<file path="src/rtl/bf_sched.sv">
// rtl/bf_sched.sv - round-robin scheduler sharing one butterfly network among N_REQ requesters
// Define BF_SCHED_STATS_EN to add per-requester saturating grant counters (grant_cnt, stats_clr).
module bf_sched #(
   parameter int N_REQ       = 4,
   parameter int ID_WIDTH    = 2,
   parameter int DATA_WIDTH  = 16,
   parameter int ADDR_WIDTH  = 2,
   parameter int CFG_LEAD    = 2,
   parameter int NET_LATENCY = 2
) (
   input  logic                          clk,
   input  logic                          rst,
   input  logic [N_REQ-1:0]              req_valid,
   output logic [N_REQ-1:0]              req_ready,
   input  logic [N_REQ-1:0]              req_last,
   input  logic [N_REQ*DATA_WIDTH-1:0]   req_data,
   input  logic [N_REQ*4*ADDR_WIDTH-1:0] req_addr,
   output logic [ADDR_WIDTH-1:0]         bf_addr_A,
   output logic [ADDR_WIDTH-1:0]         bf_addr_B,
   output logic [ADDR_WIDTH-1:0]         bf_addr_C,
   output logic [ADDR_WIDTH-1:0]         bf_addr_D,
   output logic                          bf_dval_i,
   output logic [DATA_WIDTH-1:0]         bf_data_i,
   input  logic                          bf_dval_o,
   input  logic [DATA_WIDTH-1:0]         bf_data_o,
   output logic                          rsp_valid,
   output logic [ID_WIDTH-1:0]           rsp_id,
   output logic                          rsp_last,
   output logic [DATA_WIDTH-1:0]         rsp_data,
   input  logic                          flush_req,
   output logic                          flush_done,
   output logic                          busy
`ifdef BF_SCHED_STATS_EN
   ,
   input  logic                          stats_clr,
   output logic [N_REQ*16-1:0]           grant_cnt
`endif
);

   localparam int CW        = $clog2(CFG_LEAD + NET_LATENCY + 2) + 1;
   localparam int DAT_DEPTH = CFG_LEAD + 1;
   localparam int TAG_DEPTH = CFG_LEAD + NET_LATENCY + 1;

   typedef enum logic [1:0] {IDLE, LOCK, FLUSH} state_t;

   state_t                    state, state_nxt;
   logic [ID_WIDTH-1:0]       rr_ptr;
   logic                      flush_pend;
   logic [CW-1:0]             inflight;
   logic [ID_WIDTH-1:0]       win, acc_idx;
   logic                      win_found, accept, acc_last;
   logic [N_REQ-1:0]          ready;
   logic [DATA_WIDTH-1:0]     data_arr [N_REQ];
   logic [4*ADDR_WIDTH-1:0]   addr_arr [N_REQ];
   logic [DATA_WIDTH:0]       dat_q [DAT_DEPTH];
   logic [ID_WIDTH:0]         tag_q [TAG_DEPTH];

   for (genvar g = 0; g < N_REQ; g++) begin : g_unpack
      assign data_arr[g] = req_data[g*DATA_WIDTH +: DATA_WIDTH];
      assign addr_arr[g] = req_addr[g*4*ADDR_WIDTH +: 4*ADDR_WIDTH];
   end

   // Search from rr_ptr+1 upward; iterating downward lets the nearest candidate win.
   always_comb begin
      int idx;
      idx       = 0;
      win       = rr_ptr;
      win_found = 1'b0;
      for (int k = N_REQ; k >= 1; k--) begin
         idx = (int'(rr_ptr) + k) % N_REQ;
         if (req_valid[ID_WIDTH'(idx)]) begin
            win       = ID_WIDTH'(idx);
            win_found = 1'b1;
         end
      end
   end

   assign acc_idx  = (state == LOCK) ? rr_ptr : win;
   assign accept   = |(req_ready & req_valid);
   assign acc_last = req_last[acc_idx];

   always_ff @(posedge clk or negedge rst) begin
      if (!rst) state <= IDLE;
      else      state <= state_nxt;
   end

   always_comb begin
      state_nxt = state;
      case (state)
         IDLE:    if (flush_pend)            state_nxt = FLUSH;
                  else if (accept && !acc_last) state_nxt = LOCK;
         LOCK:    if (accept && acc_last)    state_nxt = IDLE;
         FLUSH:   if (inflight == '0)        state_nxt = IDLE;
         default:                            state_nxt = IDLE;
      endcase
   end

   always_comb begin
      ready = '0;
      if (state == LOCK)
         ready[rr_ptr] = 1'b1;
      else if (state == IDLE && !flush_pend && win_found)
         ready[win] = 1'b1;
      req_ready  = rst ? ready : '0;
      flush_done = (state == FLUSH) && (inflight == '0);
      busy       = (state != IDLE) || (inflight != '0);
   end

   // rr_ptr doubles as the lock owner: the grant that enters LOCK also sets it.
   always_ff @(posedge clk or negedge rst) begin
      if (!rst) begin
         rr_ptr     <= ID_WIDTH'(N_REQ - 1);
         flush_pend <= 1'b0;
         inflight   <= '0;
      end else begin
         if (accept) rr_ptr <= acc_idx;
         if (state == IDLE && flush_pend)
            flush_pend <= 1'b0;
         else if (flush_req && state != FLUSH)
            flush_pend <= 1'b1;
         if (accept && !bf_dval_o && inflight != {CW{1'b1}})
            inflight <= inflight + 1'b1;
         else if (bf_dval_o && !accept && inflight != '0)
            inflight <= inflight - 1'b1;
      end
   end

   always_ff @(posedge clk or negedge rst) begin
      if (!rst) begin
         bf_addr_A <= '0;
         bf_addr_B <= '0;
         bf_addr_C <= '0;
         bf_addr_D <= '0;
         for (int i = 0; i < DAT_DEPTH; i++) dat_q[i] <= '0;
         for (int i = 0; i < TAG_DEPTH; i++) tag_q[i] <= '0;
      end else begin
         if (accept) begin
            bf_addr_A <= addr_arr[acc_idx][4*ADDR_WIDTH-1 -: ADDR_WIDTH];
            bf_addr_B <= addr_arr[acc_idx][3*ADDR_WIDTH-1 -: ADDR_WIDTH];
            bf_addr_C <= addr_arr[acc_idx][2*ADDR_WIDTH-1 -: ADDR_WIDTH];
            bf_addr_D <= addr_arr[acc_idx][ADDR_WIDTH-1 -: ADDR_WIDTH];
         end
         dat_q[0] <= accept ? {1'b1, data_arr[acc_idx]} : '0;
         tag_q[0] <= accept ? {acc_idx, acc_last} : '0;
         for (int i = 1; i < DAT_DEPTH; i++) dat_q[i] <= dat_q[i-1];
         for (int i = 1; i < TAG_DEPTH; i++) tag_q[i] <= tag_q[i-1];
      end
   end

   assign bf_dval_i = dat_q[DAT_DEPTH-1][DATA_WIDTH];
   assign bf_data_i = dat_q[DAT_DEPTH-1][DATA_WIDTH-1:0];
   assign rsp_valid = bf_dval_o;
   assign rsp_data  = bf_data_o;
   assign rsp_id    = tag_q[TAG_DEPTH-1][ID_WIDTH:1];
   assign rsp_last  = tag_q[TAG_DEPTH-1][0];

`ifdef BF_SCHED_STATS_EN
   logic [15:0] cnt_q [N_REQ];

   always_ff @(posedge clk or negedge rst) begin
      if (!rst) begin
         for (int i = 0; i < N_REQ; i++) cnt_q[i] <= '0;
      end else if (stats_clr) begin
         for (int i = 0; i < N_REQ; i++) cnt_q[i] <= '0;
      end else if (accept && cnt_q[acc_idx] != 16'hFFFF) begin
         cnt_q[acc_idx] <= cnt_q[acc_idx] + 16'd1;
      end
   end

   for (genvar g = 0; g < N_REQ; g++) begin : g_cnt
      assign grant_cnt[g*16 +: 16] = cnt_q[g];
   end
`endif

endmodule

</file>
<file path="config.mk">
export PLATFORM = ihp-sg13g2
export DESIGN_NAME = bf_sched
export DESIGN_NICKNAME = d
export VERILOG_FILES = /design/src/rtl/bf_sched.sv
export SDC_FILE = /design/constraint.sdc
export NUM_CORES = 1
export LEC_CHECK = 0
export ABC_AREA = 1
export ABC_CLOCK_PERIOD_IN_PS = 1700
export BUFFER_PORTS_ARGS = -buffer_cell sg13g2_buf_2
export CAP_MARGIN = 30
export CORE_UTILIZATION = 25
export CTS_CLUSTER_DIAMETER = 50
export DETAILED_ROUTE_END_ITERATION = 6
export SYNTH_ARGS = -nofsm -noshare
export SYNTH_HDL_FRONTEND = slang
export SYNTH_SLANG_ARGS = --single-unit
</file>
<file path="constraint.sdc">
create_clock -name clk -period 1.7 [get_ports clk]
set_clock_uncertainty 0.05 [all_clocks]
set_input_delay 0.34 -clock clk [delete_from_list [all_inputs] [get_ports clk]]
set_output_delay 0.34 -clock clk [all_outputs]
set_load 0.01 [all_outputs]
</file>
==> out/summary.txt, run 1 <==
first-pass GRT wire length: 26.04 mm
top post-synthesis cells by area: dfrbpq_1, nand2b_1, nand3_1
distinct cell type count after synthesis: 24
Crit Path Max Fanout: 8
Max Slew Vio Count: 0
most frequent cell after synthesis: dfrbpq_1
ys flop type: dfrbpq_1
CP Capture Type: flip-flop
Root Driver: buf_8
r2r startpoint: rr_ptr[0]$_DFFE_PN1P_
RSZ-0062 raised after global routing: true
sequential-to-total area share from yosys stat: 55.86%
Die Wd: 205.6 µm
drt via density: 5.278
post-layout minimum cycle time: 1921 ps
fin nets: 794
initial antenna violation count: 0
Placer Congestion: 0.5755
starting DRC count in detailed routing: 127
total global-route track usage: 5.605%
clock-pin slew on the worst setup and hold paths: 30 ps
post-synth top area share: 55.86%
vias in the first global route: 3,806
clock latency on the worst-skew pair: 290 ps
CP Data Arrival Time: 2050 ps
CTS Sinks: 83
area of the die: 42,290 µm²
Tcrit/Tclk final: 113.0%
CTS buffer count: 17
max-cap viol count: 0
Antenna Violating Nets Remaining: 0
Detailed Route WL: 17.52 mm
largest net degree at the start of global routing: 17
Synth area leader: dfrbpq_1
Residual DRC: 0
core area: 28,260 µm²
Yosys warnings: 1
Max clock buf depth: 2
pin slew with the least headroom to its limit: 214.2 ps
Max Freq: 0.5205 GHz
Min-Delay Path Class: reg -> reg
Syn Inst Count: 453
Starting Density: 25.76%
first-pass detailed-route iteration total: 4
Max transition margin: 91.46%
FF+latch count, synth: 83
Syn Nets: 577
H-tree lvl count: 4
Syn-to-layout area delta: 42.97%
number of inserted diodes: 0
hold path startpoint: tag_q[3]$_DFF_PN0_
Crit Path Class: reg -> reg
most frequent cells after synthesis: dfrbpq_1, nand2b_1, nand3_1, buf_1, nand2_1
failing checks: fanout limit, setup timing
mean area per synthesized cell: 16.07 µm²
layout cell share with drive strength beyond 1: 37.00%
vias: 3,594
Worst Hold Margin: 134.0 ps
CP Launch Type: flip-flop
Final HPWL DP: 14.09 mm
CTS tree: done
mapped cell area: 7279 µm²
status: finished with violations
worst setup path start: rr_ptr[0]$_DFFE_PN1P_
final setup fails: 29
Final WS setup: -221.4 ps
max-fanout violation count: 1
Routed WL per cell: 25.73 µm
Row Count: 44
Congestion Overflow GR: 0
# Taps: 0
Port Buffers: 142
endpoints failing hold: 0
Die Ht: 205.6 µm
WP data required: 1820 ps
IO Pins: 175
==> metal layers <==
metal | GRT usage [%] | routed length, µm | up-vias
Metal3 | 8.573 | 7588 | 50
Metal1 | - | - | 1953
Metal4 | 0.08412 | 411 | 0
Metal2 | 14.38 | 9521 | 1591
Metal5 | 0 | 0 | -
==> placed cells by master, fill, tap and decap left out, drive strengths merged <==
| cell type | netlist | layout |
|---|---|---|
| dfrbpq | 83 | 83 |
| nor3 | 6 | 6 |
| buf | 55 | 270 |
| nor4 | 1 | 1 |
| nor2 | 24 | 24 |
| o21ai | 28 | 28 |
| nand2 | 51 | 51 |
| inv | 28 | 41 |
| and2 | 4 | 4 |
| a21o | 2 | 2 |
| xnor2 | 2 | 2 |
| mux2 | 7 | 7 |
| nor2b | 1 | 1 |
| xor2 | 1 | 1 |
| nand3 | 55 | 55 |
| a22oi | 3 | 3 |
| nand2b | 72 | 72 |
| a21oi | 29 | 29 |
| nand4 | 1 | 1 |
==> path summary, 6_finish.rpt <==
path / endpoint / slack (ps) / depth (start not counted)
max reg2reg: inflight[3]$_DFFE_PN0P_ / -220 / 23
min reg2reg: rsp_last$_DFF_PN0_ / 130 / 0
min: rsp_last$_DFF_PN0_ / 130 / 0
max in group asynchronous: tag_q[3]$_DFF_PN0_ / 510 / 5
max: inflight[3]$_DFFE_PN0P_ / -220 / 23
min in group asynchronous: rr_ptr[1]$_DFFE_PN1P_ / 350 / 2
==> registers in the layout, summed over array words and instances, names as in the netlist <==
name and cells:
bf_addr_A 2, bf_addr_B 2, bf_addr_C 2, bf_addr_D 2, bf_data_i 16, bf_dval_i 1, dat_q 34, flush_pend 1
inflight 4, rr_ptr 2, rsp_id 2, rsp_last 1, state 2, tag_q 12
==> worst max-delay path, cell delays in order (launching register included) <==
cell      delay (ps)
dfrbpq_2         270
buf_8            110
nand2_2           50
nand2_2           50
inv_2             30
nor2_2            60
nor2_2            60
nand2_2           40
nand3_1           70
nand2_1           60
nand3_1           80
nand2_1           60
nand3_1          120
nand2_2           70
nor2_2            70
nor2b_2           70
nand2_2           90
nand2_2           50
o21ai_1           80
nand2_2           70
nand2_2           60
nand2_2           40
nand3_1           70
nand2_1           40
==> through the flow <==
stage / util, % / cells / cell area, µm² / setup slack [ps] / TNS, ps
after floorplan: - / 453 / 7317 / -44.09 / -44.32
after global placement: 31.59 / 631 / 8929 / -228.2 / -5466
after detailed placement: 31.62 / 632 / 8936 / -419.0 / -10350
after CTS: 36.06 / 680 / 10190 / -170.3 / -1635
after global routing: 36.83 / 681 / 10410 / -382.2 / -6677
final: 36.83 / 681 / 10410 / -221.4 / -2224
==> cell type report <==
| cell class | count | area [µm²] |
|---|---|---|
| fillers | 1837 | 17850 |
| inverters | 28 | 168.7 |
| clock buffers | 17 | 749.3 |
| flip-flops and latches | 83 | 4068 |
| repair buffers | 253 | 2582 |
| multi-input cells | 287 | 2769 |
| clock inverters | 13 | 70.76 |
==> repair_timing <==
action	CTS	global route
hold buffers	0	0
endpoints found under the setup margin	37	38
resized for setup	52	31
cloned	0	0
pin swaps	20	20
setup buffers	24	6
==> kinds of logic after synthesis <==
group	count (synthesis)	share of synthesized area, %
compound gates	62	7.900
xor+xnor	3	0.5982
buf+inv	83	8.325
flops	83	55.86
mux	7	1.745
simple gates	215	25.57
Power of run 1 is not shown: default switching activity piles up to over one toggle a cycle in this logic, so the estimate is an artifact.
==> run 2: changes to the inputs <==
--- a/config.mk
+++ b/config.mk
@@ -7,11 +7,11 @@
 export LEC_CHECK = 0
 export ABC_AREA = 1
 export ABC_CLOCK_PERIOD_IN_PS = 1700
-export BUFFER_PORTS_ARGS = -buffer_cell sg13g2_buf_2
 export CAP_MARGIN = 30
 export CORE_UTILIZATION = 25
 export CTS_CLUSTER_DIAMETER = 50
 export DETAILED_ROUTE_END_ITERATION = 6
+export DONT_BUFFER_PORTS = 1
 export SYNTH_ARGS = -nofsm -noshare
 export SYNTH_HDL_FRONTEND = slang
 export SYNTH_SLANG_ARGS = --single-unit
==> run 2 against run 1 <==
  * The flow still finishes with violations (fanout limit, setup timing)
  * Final area shrank 14%
  * Worst hold slack lost 21 ps
  * Via count fell by 13%
  * Global-route usage down 0.11 points
  * Sequential share of layout area grew 6.6 points
  * Register-to-register slack lost 40 ps
  * Final cell count shrank 25%
  * Largest cell class unchanged
  * Highest routed layer unchanged
==> out/summary.txt, run 2 (synthesized netlist as in run 1, its figures left out) <==
status: finished with violations (unchanged)
failing checks: fanout limit, setup timing (unchanged)
Metal2 wire length: 9.443 mm (was 9.521 mm)
Final HPWL DP: 13.27 mm (was 14.09 mm)
reg2reg end: inflight[2]$_DFFE_PN0P_ (was inflight[3]$_DFFE_PN0P_)
Max Slew Vio Count: 0 (unchanged)
final setup fails: 32 (was 29)
area of the die: 42,290 µm² (unchanged)
first-pass GRT wire length: 25.37 mm (was 26.04 mm)
CTS buffer count: 17 (unchanged)
endpoints failing hold: 0 (unchanged)
Starting Density: 25.76% (unchanged)
post-route cell area: 8900 µm² (was 10,410 µm²)
Die Wd: 205.6 µm (unchanged)
Syn-to-layout area delta: 22.26% (was 42.97%)
pin slew with the least headroom to its limit: 242.4 ps (was 214.2 ps)
post-layout minimum cycle time: 1962 ps (was 1921 ps)
r2r startpoint: rr_ptr[0]$_DFFE_PN1P_ (unchanged)
Port Buffers: 0 (was 142)
Metal3 wire length: 7.252 mm (was 7.588 mm)
CTS tree: done (unchanged)
layout cell share with drive strength beyond 1: 21.96% (was 37.00%)
CTS Sinks: 83 (unchanged)
clock latency on the worst-skew pair: 290 ps (about the same)
Metal4 Routed Length: 556 µm (was 411 µm)
vias: 3,142 (was 3,594)
Placer Congestion: 0.5738 (was 0.5755)
Max Freq: 0.5096 GHz (was 0.5205 GHz)
CP Capture Type: flip-flop (unchanged)
starting DRC count in detailed routing: 183 (was 127)
first-pass detailed-route iteration total: 4 (unchanged)
RSZ-0062 raised after global routing: true (unchanged)
CP Launch Type: flip-flop (unchanged)
Final WS setup: -262.1 ps (was -221.4 ps)
clock-pin slew on the worst setup and hold paths: 30 ps (about the same)
Detailed Route WL: 17.25 mm (was 17.52 mm)
Crit Path Class: reg -> reg (unchanged)
vias in the first global route: 3,274 (was 3,806)
reg2reg setup slack: -260 ps (was -220 ps)
max-fanout violation count: 1 (unchanged)
drt via density: 6.161 (was 5.278)
total global-route track usage: 5.496% (was 5.605%)
commonest non-fill, non-tap cells in the layout: dfrbpq_1, nand2b_1, nand3_1 (was buf_2, dfrbpq_1, nand2b_1, buf_1, nand3_1)
Residual DRC: 0 (unchanged)
number of inserted diodes: 0 (unchanged)
Max transition margin: 90.33% (was 91.46%)
CP Data Arrival Time: 2070 ps (was 2050 ps)
fin nets: 623 (was 794)
post-place instance area: 7435 µm² (was 8936 µm²)
Fillers: 1,835 (was 1,837)
Root Driver: buf_8 (unchanged)
Antenna Violating Nets Remaining: 0 (unchanged)
Die Ht: 205.6 µm (unchanged)
WP data required: 1810 ps (was 1820 ps)
Max clock buf depth: 2 (unchanged)
largest net degree at the start of global routing: 92 (was 17)
Crit Path Max Fanout: 7 (was 8)
Routed WL per cell: 33.83 µm (was 25.73 µm)
Hold Buf Count CTS: 0 (unchanged)
core area: 28,260 µm² (unchanged)
H-tree lvl count: 4 (unchanged)
max reg flops: 34 (unchanged)
initial antenna violation count: 0 (unchanged)
largest register by flop count: dat_q (unchanged)
Congestion Overflow GR: 0 (unchanged)
commonest non-fill, non-tap cell in the layout: dfrbpq_1 (was buf_2)
IO Pins: 175 (unchanged)
Tcrit/Tclk final: 115.4% (was 113.0%)
final core occ: 31.49% (was 36.83%)
Row Count: 44 (unchanged)
Min-Delay Path Class: in -> async (was reg -> reg)
reg2reg path depth: 22 (was 23)
# Taps: 0 (unchanged)
max-cap viol count: 0 (unchanged)
[run 2: changes by cell type in the layout (fill, tap and decap cells not counted), sizes merged]
cell  before  now
buf      270   99
[run 2: how the worst max path moves through the flow]
stage	end	depth (start not counted)	startpoint	slack (ps)
4_1_cts	inflight[3]$_DFFE_PN0P_	23	rr_ptr[0]$_DFFE_PN1P_	-180
6_report	inflight[2]$_DFFE_PN0P_	22	rr_ptr[0]$_DFFE_PN1P_	-260
2_1_floorplan	inflight[3]$_DFFE_PN0P_	22	req_valid[1]	-40
3_3_place_gp	dat_q[37]$_DFF_PN0_	16	req_valid[3]	-170
3_5_place_dp	dat_q[48]$_DFF_PN0_	16	req_valid[3]	-220
5_1_grt	inflight[3]$_DFFE_PN0P_	23	rr_ptr[0]$_DFFE_PN1P_	-430
[run 2: cell type report]
class                           count  area (µm²)  area share (%)
Multi-Input combinational cell    287        2787           31.32
Timing Repair Buffer               82        1054           11.85
Clock buffer                       17       749.3           8.420
Sequential cell                    83        4068           45.71
Inverter                           28       170.6           1.916
Clock inverter                     13       70.76          0.7951
[run 2: critical path: stages, from the launching register on]
cell,delay (ps)
dfrbpq_2,250
buf_8,100
nand2_2,50
nand2_2,50
inv_2,30
nor2_2,60
nor2_2,60
nand2_2,40
nand3_1,100
nand2_2,60
nand3_1,100
nand2_2,60
nand3_1,110
nand2_2,60
nor2_2,60
nor2b_2,70
nand2_2,100
nand2_2,50
o21ai_1,90
nand2_2,80
buf_1,90
nand2_2,50
o21ai_1,70
[run 2: routing by layer]
layer | vias to the layer above | GRT usage [%] | part of all wire [%]
Metal2 | 1439 | 14.27 | 55
Metal3 | 91 | 8.344 | 42
Metal5 | - | 0 | 0
Metal1 | 1612 | - | -
Metal4 | 0 | 0 | 3.2
[run 2: repair_timing]
item                       in CTS  in global routing
setup endpoints to repair      37                 38
pin swaps                      13                 26
resized for setup              33                 52
setup buffers                  22                 18
[run 2: metrics by stage]
stage          worst slack, ps  std cells  hold WS, ps  setup TNS [ps]
3_5_place_dp            -219.5        463        134.2           -4061
2_1_floorplan           -44.09        453        133.6          -44.32
6_report                -262.1        510        112.5           -3069
5_1_grt                 -430.0        510        125.5           -8290
4_1_cts                 -178.6        509        121.8           -1813
3_3_place_gp            -174.5        463        134.3           -2141
Power of run 2 is left out for the same reason.
==> run 3: changes to the inputs <==
--- a/config.mk
+++ b/config.mk
@@ -5,7 +5,6 @@
 export SDC_FILE = /design/constraint.sdc
 export NUM_CORES = 1
 export LEC_CHECK = 0
-export ABC_AREA = 1
 export ABC_CLOCK_PERIOD_IN_PS = 1700
 export CAP_MARGIN = 30
 export CORE_UTILIZATION = 25
==> run 3 against run 2 <==
  * The flow finishes with violations (fanout limit)
  * Sequential cell count stayed put
  * Count of clock-buffer cells in the layout stayed put
  * Critical path depth is 16 lower
  * Register-to-register slack better by 370 ps
==> out/summary.txt, run 3 <==
status: finished with violations (unchanged)
failing checks: fanout limit (was fanout limit, setup timing)
Metal4 Routed Length: 584 µm (was 556 µm)
post-layout minimum cycle time: 1624 ps (was 1962 ps)
Reg power frac: 47.3%
Detailed Route WL: 16.06 mm (was 17.25 mm)
distinct cell type count after synthesis: 36 (was 24)
leak pwr: 1391 nW
CP Launch Type: flip-flop (unchanged)
Crit Path Class: reg -> out (was reg -> reg)
Syn Nets: 534 (was 577)
starting DRC count in detailed routing: 192 (was 183)
initial antenna violation count: 0 (unchanged)
Min-Delay Path Class: in -> reg (was in -> async)
fin nets: 539 (was 623)
most frequent cell after synthesis: dfrbpq_1 (unchanged)
top post-synthesis cells by area: dfrbpq_1, mux2_1, o21ai_1 (was dfrbpq_1, nand2b_1, nand3_1)
post-synth top area share: 53.05% (was 55.86%)
CTS Sinks: 83 (unchanged)
Max transition margin: 88.29% (was 90.33%)
# Taps: 0 (unchanged)
Die Ht: 210.1 µm (was 205.6 µm)
CP Capture Type: primary output (was flip-flop)
hold path startpoint: bf_dval_o
H-tree lvl count: 4 (unchanged)
Congestion Overflow GR: 0 (unchanged)
IO Pins: 175 (unchanged)
worst stage delay on the critical path: 230 ps (was 250 ps)
first-pass detailed-route iteration total: 4 (unchanged)
vias: 3,053 (was 3,142)
first-pass GRT wire length: 23.51 mm (was 25.37 mm)
endpoints failing hold: 0 (unchanged)
Tcrit/Tclk final: 95.52% (was 115.4%)
Hold Buf Count CTS: 0 (unchanged)
crit path max-delay cell type: dfrbpq_2 (unchanged)
total global-route track usage: 4.774% (was 5.496%)
Max Freq: 0.6158 GHz (was 0.5096 GHz)
Syn Inst Count: 410 (was 453)
max-cap viol count: 0 (unchanged)
vias in the first global route: 3,025 (was 3,274)
final setup fails: 0 (was 32)
Row Count: 45 (was 44)
Placer Congestion: 0.5746 (was 0.5738)
largest register by flop count: dat_q (unchanged)
number of inserted diodes: 0 (unchanged)
r2r startpoint: rr_ptr[0]$_DFFE_PN1P_ (unchanged)
Starting Density: 25.79% (was 25.76%)
max-fanout violation count: 1 (unchanged)
Yosys warnings: 1 (unchanged)
Root Driver: buf_8 (unchanged)
pwr/cell area: 895.0 nW/µm²
switching power: 1.760 mW
Max clock buf depth: 2 (unchanged)
pin slew with the least headroom to its limit: 293.7 ps (was 242.4 ps)
Syn-to-layout area delta: 8.142% (was 22.26%)
CP Data Arrival Time: 1230 ps (was 2070 ps)
commonest non-fill, non-tap cell in the layout: dfrbpq_1 (unchanged)
Metal2 wire length: 9.326 mm (was 9.443 mm)
worst vdd ir: 6.481 mV
Port Buffers: 0 (unchanged)
core area: 29,720 µm² (was 28,260 µm²)
Antenna Violating Nets Remaining: 0 (unchanged)
sequential-to-total area share from yosys stat: 53.05% (was 55.86%)
clock latency on the worst-skew pair: 280 ps (was 290 ps)
Max Slew Vio Count: 0 (unchanged)
largest net degree at the start of global routing: 90 (was 92)
Final HPWL DP: 12.68 mm (was 13.27 mm)
CTS buffer count: 17 (unchanged)
worst setup path start: rr_ptr[0]$_DFFE_PN1P_ (unchanged)
layout cell share with drive strength beyond 1: 11.50% (was 21.96%)
mean area per synthesized cell: 18.70 µm² (was 16.07 µm²)
Crit Path Max Fanout: 7 (unchanged)
commonest non-fill, non-tap cells in the layout: dfrbpq_1, o21ai_1, inv_1 (was dfrbpq_1, nand2b_1, nand3_1)
Worst Hold Margin: 90.06 ps (was 112.5 ps)
ys flop type: dfrbpq_1 (unchanged)
WP data required: 1310 ps (was 1810 ps)
FF+latch count, synth: 83 (unchanged)
Cell Chain, Critical Path: nand2_2, nand3_1, nand2_2, o21ai_1, o21ai_1, and2_2 (was buf_8, nand2_2, nand2_2, inv_2, nor2_2, nor2_2, nand2_2, nand3_1, nand2_2, nand3_1, nand2_2, nand3_1, nand2_2, nor2_2, nor2b_2, nand2_2, nand2_2, o21ai_1, nand2_2, buf_1, nand2_2, o21ai_1)
drt via density: 7.167 (was 6.161)
internal power: 5.659 mW
Die Wd: 210.1 µm (was 205.6 µm)
Residual DRC: 0 (unchanged)
most frequent cells after synthesis: dfrbpq_1, o21ai_1, buf_1, mux2_1, inv_1 (was dfrbpq_1, nand2b_1, nand3_1, buf_1, nand2_1)
Synth area leader: dfrbpq_1 (unchanged)
switch share: 23.72%
setup_tns: 0 ps (was -3069 ps)
clock-pin slew on the worst setup and hold paths: 30 ps (about the same)
CTS tree: done (unchanged)
mapped cell area: 7666 µm² (was 7279 µm²)
Metal3 wire length: 6.144 mm (was 7.252 mm)
Post-Layout Cell Count: 426 (was 510)
placed cells: 384 (was 463)
area of the die: 44,150 µm² (was 42,290 µm²)
max reg flops: 34 (unchanged)
Clk pwr share: 27.9%
Routed WL per cell: 37.71 µm (was 33.83 µm)
Combinational Power Share: 24.8%
## run 3: cell types whose count changed in the layout (fill, tap and decap cells not counted), moves of 16 or more
cell,change
nand2_2,-18
nand3_1,-42
mux2_1,+31
a22oi_1,+19
nand2b_1,-62
nand2_1,-16
buf_1,-16
## run 3: path summary, 6_finish.rpt
| check | endpoint | slack [ps] | depth (start not counted) |
|---|---|---|---|
| setup reg to reg | dat_q[47]$_DFF_PN0_ | 110 | 8 |
| max in group asynchronous | bf_addr_A[0]$_DFFE_PN0P_ | 1420 | 0 |
| hold reg to reg | tag_q[6]$_DFF_PN0_ | 140 | 0 |
| setup / recovery | req_ready[0] | 80 | 6 |
| hold / removal | inflight[3]$_DFFE_PN0P_ | 90 | 1 |
| min in group asynchronous | dat_q[36]$_DFF_PN0_ | 100 | 0 |
## run 3: per-layer routing
layer,up-vias,track usage (%),share of wire [%]
Metal4,2,0.1600,3.6
Metal3,125,6.498,38
Metal2,1424,13.23,58
Metal1,1502,-,-
Metal5,-,0,0.056
## run 3: final cells by class
cell class	instances	area (µm²)
clock inverters	13	70.76
flip-flops and latches	83	4070
clock buffers	17	749.3
fillers	1949	21430
inverters	28	156.0
repair buffers	41	364.7
multi-input cells	244	2879
## run 3: critical path, delay by kind of cell, from the launching register on
family | cells | cell delay (ps)
AOI/OAI and AO/OA | 2 | 280
DFF | 1 | 230
and+or+nand+nor | 4 | 450
## run 3: through the flow
step                      worst slack, ps  instance area [µm²]  power [mW]  util (%)
final                               76.21                 8290       7.420     27.89
after global routing               -18.07                 8290       7.756     27.89
after CTS                           29.62                 8192       7.426     27.56
after detailed placement            67.52                 7323       5.293     24.64
after global placement              75.54                 7323       5.229     24.64
after floorplan                     399.9                 7666       5.068         -
## run 3: kinds of logic (layout without fill, tap and decap cells)
logic type                after synthesis  after routing  share of synthesized area, %
AOI/OAI and AO/OA                      93             93                         12.20
DFF                                    83             83                         53.05
xor gates and xnor gates                2              2                        0.3787
buffers and inverters                  83             99                         9.800
and+or+nand+nor                       106            106                         13.09
muxes                                  43             43                         11.48
## run 3: power by group through the flow
stage          logic [mW]  registers (mW)  clock network, mW
2_1_floorplan        1.66            3.41                  0
6_report             1.84            3.51               2.07
3_5_place_dp         1.76            3.53                  0
5_1_grt              2.01            3.55               2.20
3_3_place_gp         1.69            3.54                  0
4_1_cts              1.79            3.52               2.12
## run 3: what timing repair did
| action | CTS | global route |
|---|---|---|
| setup buffers | 3 | 9 |
| pin swaps | 2 | 5 |
| endpoints found under the hold margin | 0 | 0 |
| gates resized for setup | 9 | 8 |
| setup endpoints to repair | 4 | 9 |
Power figures use the tool's default switching activity.
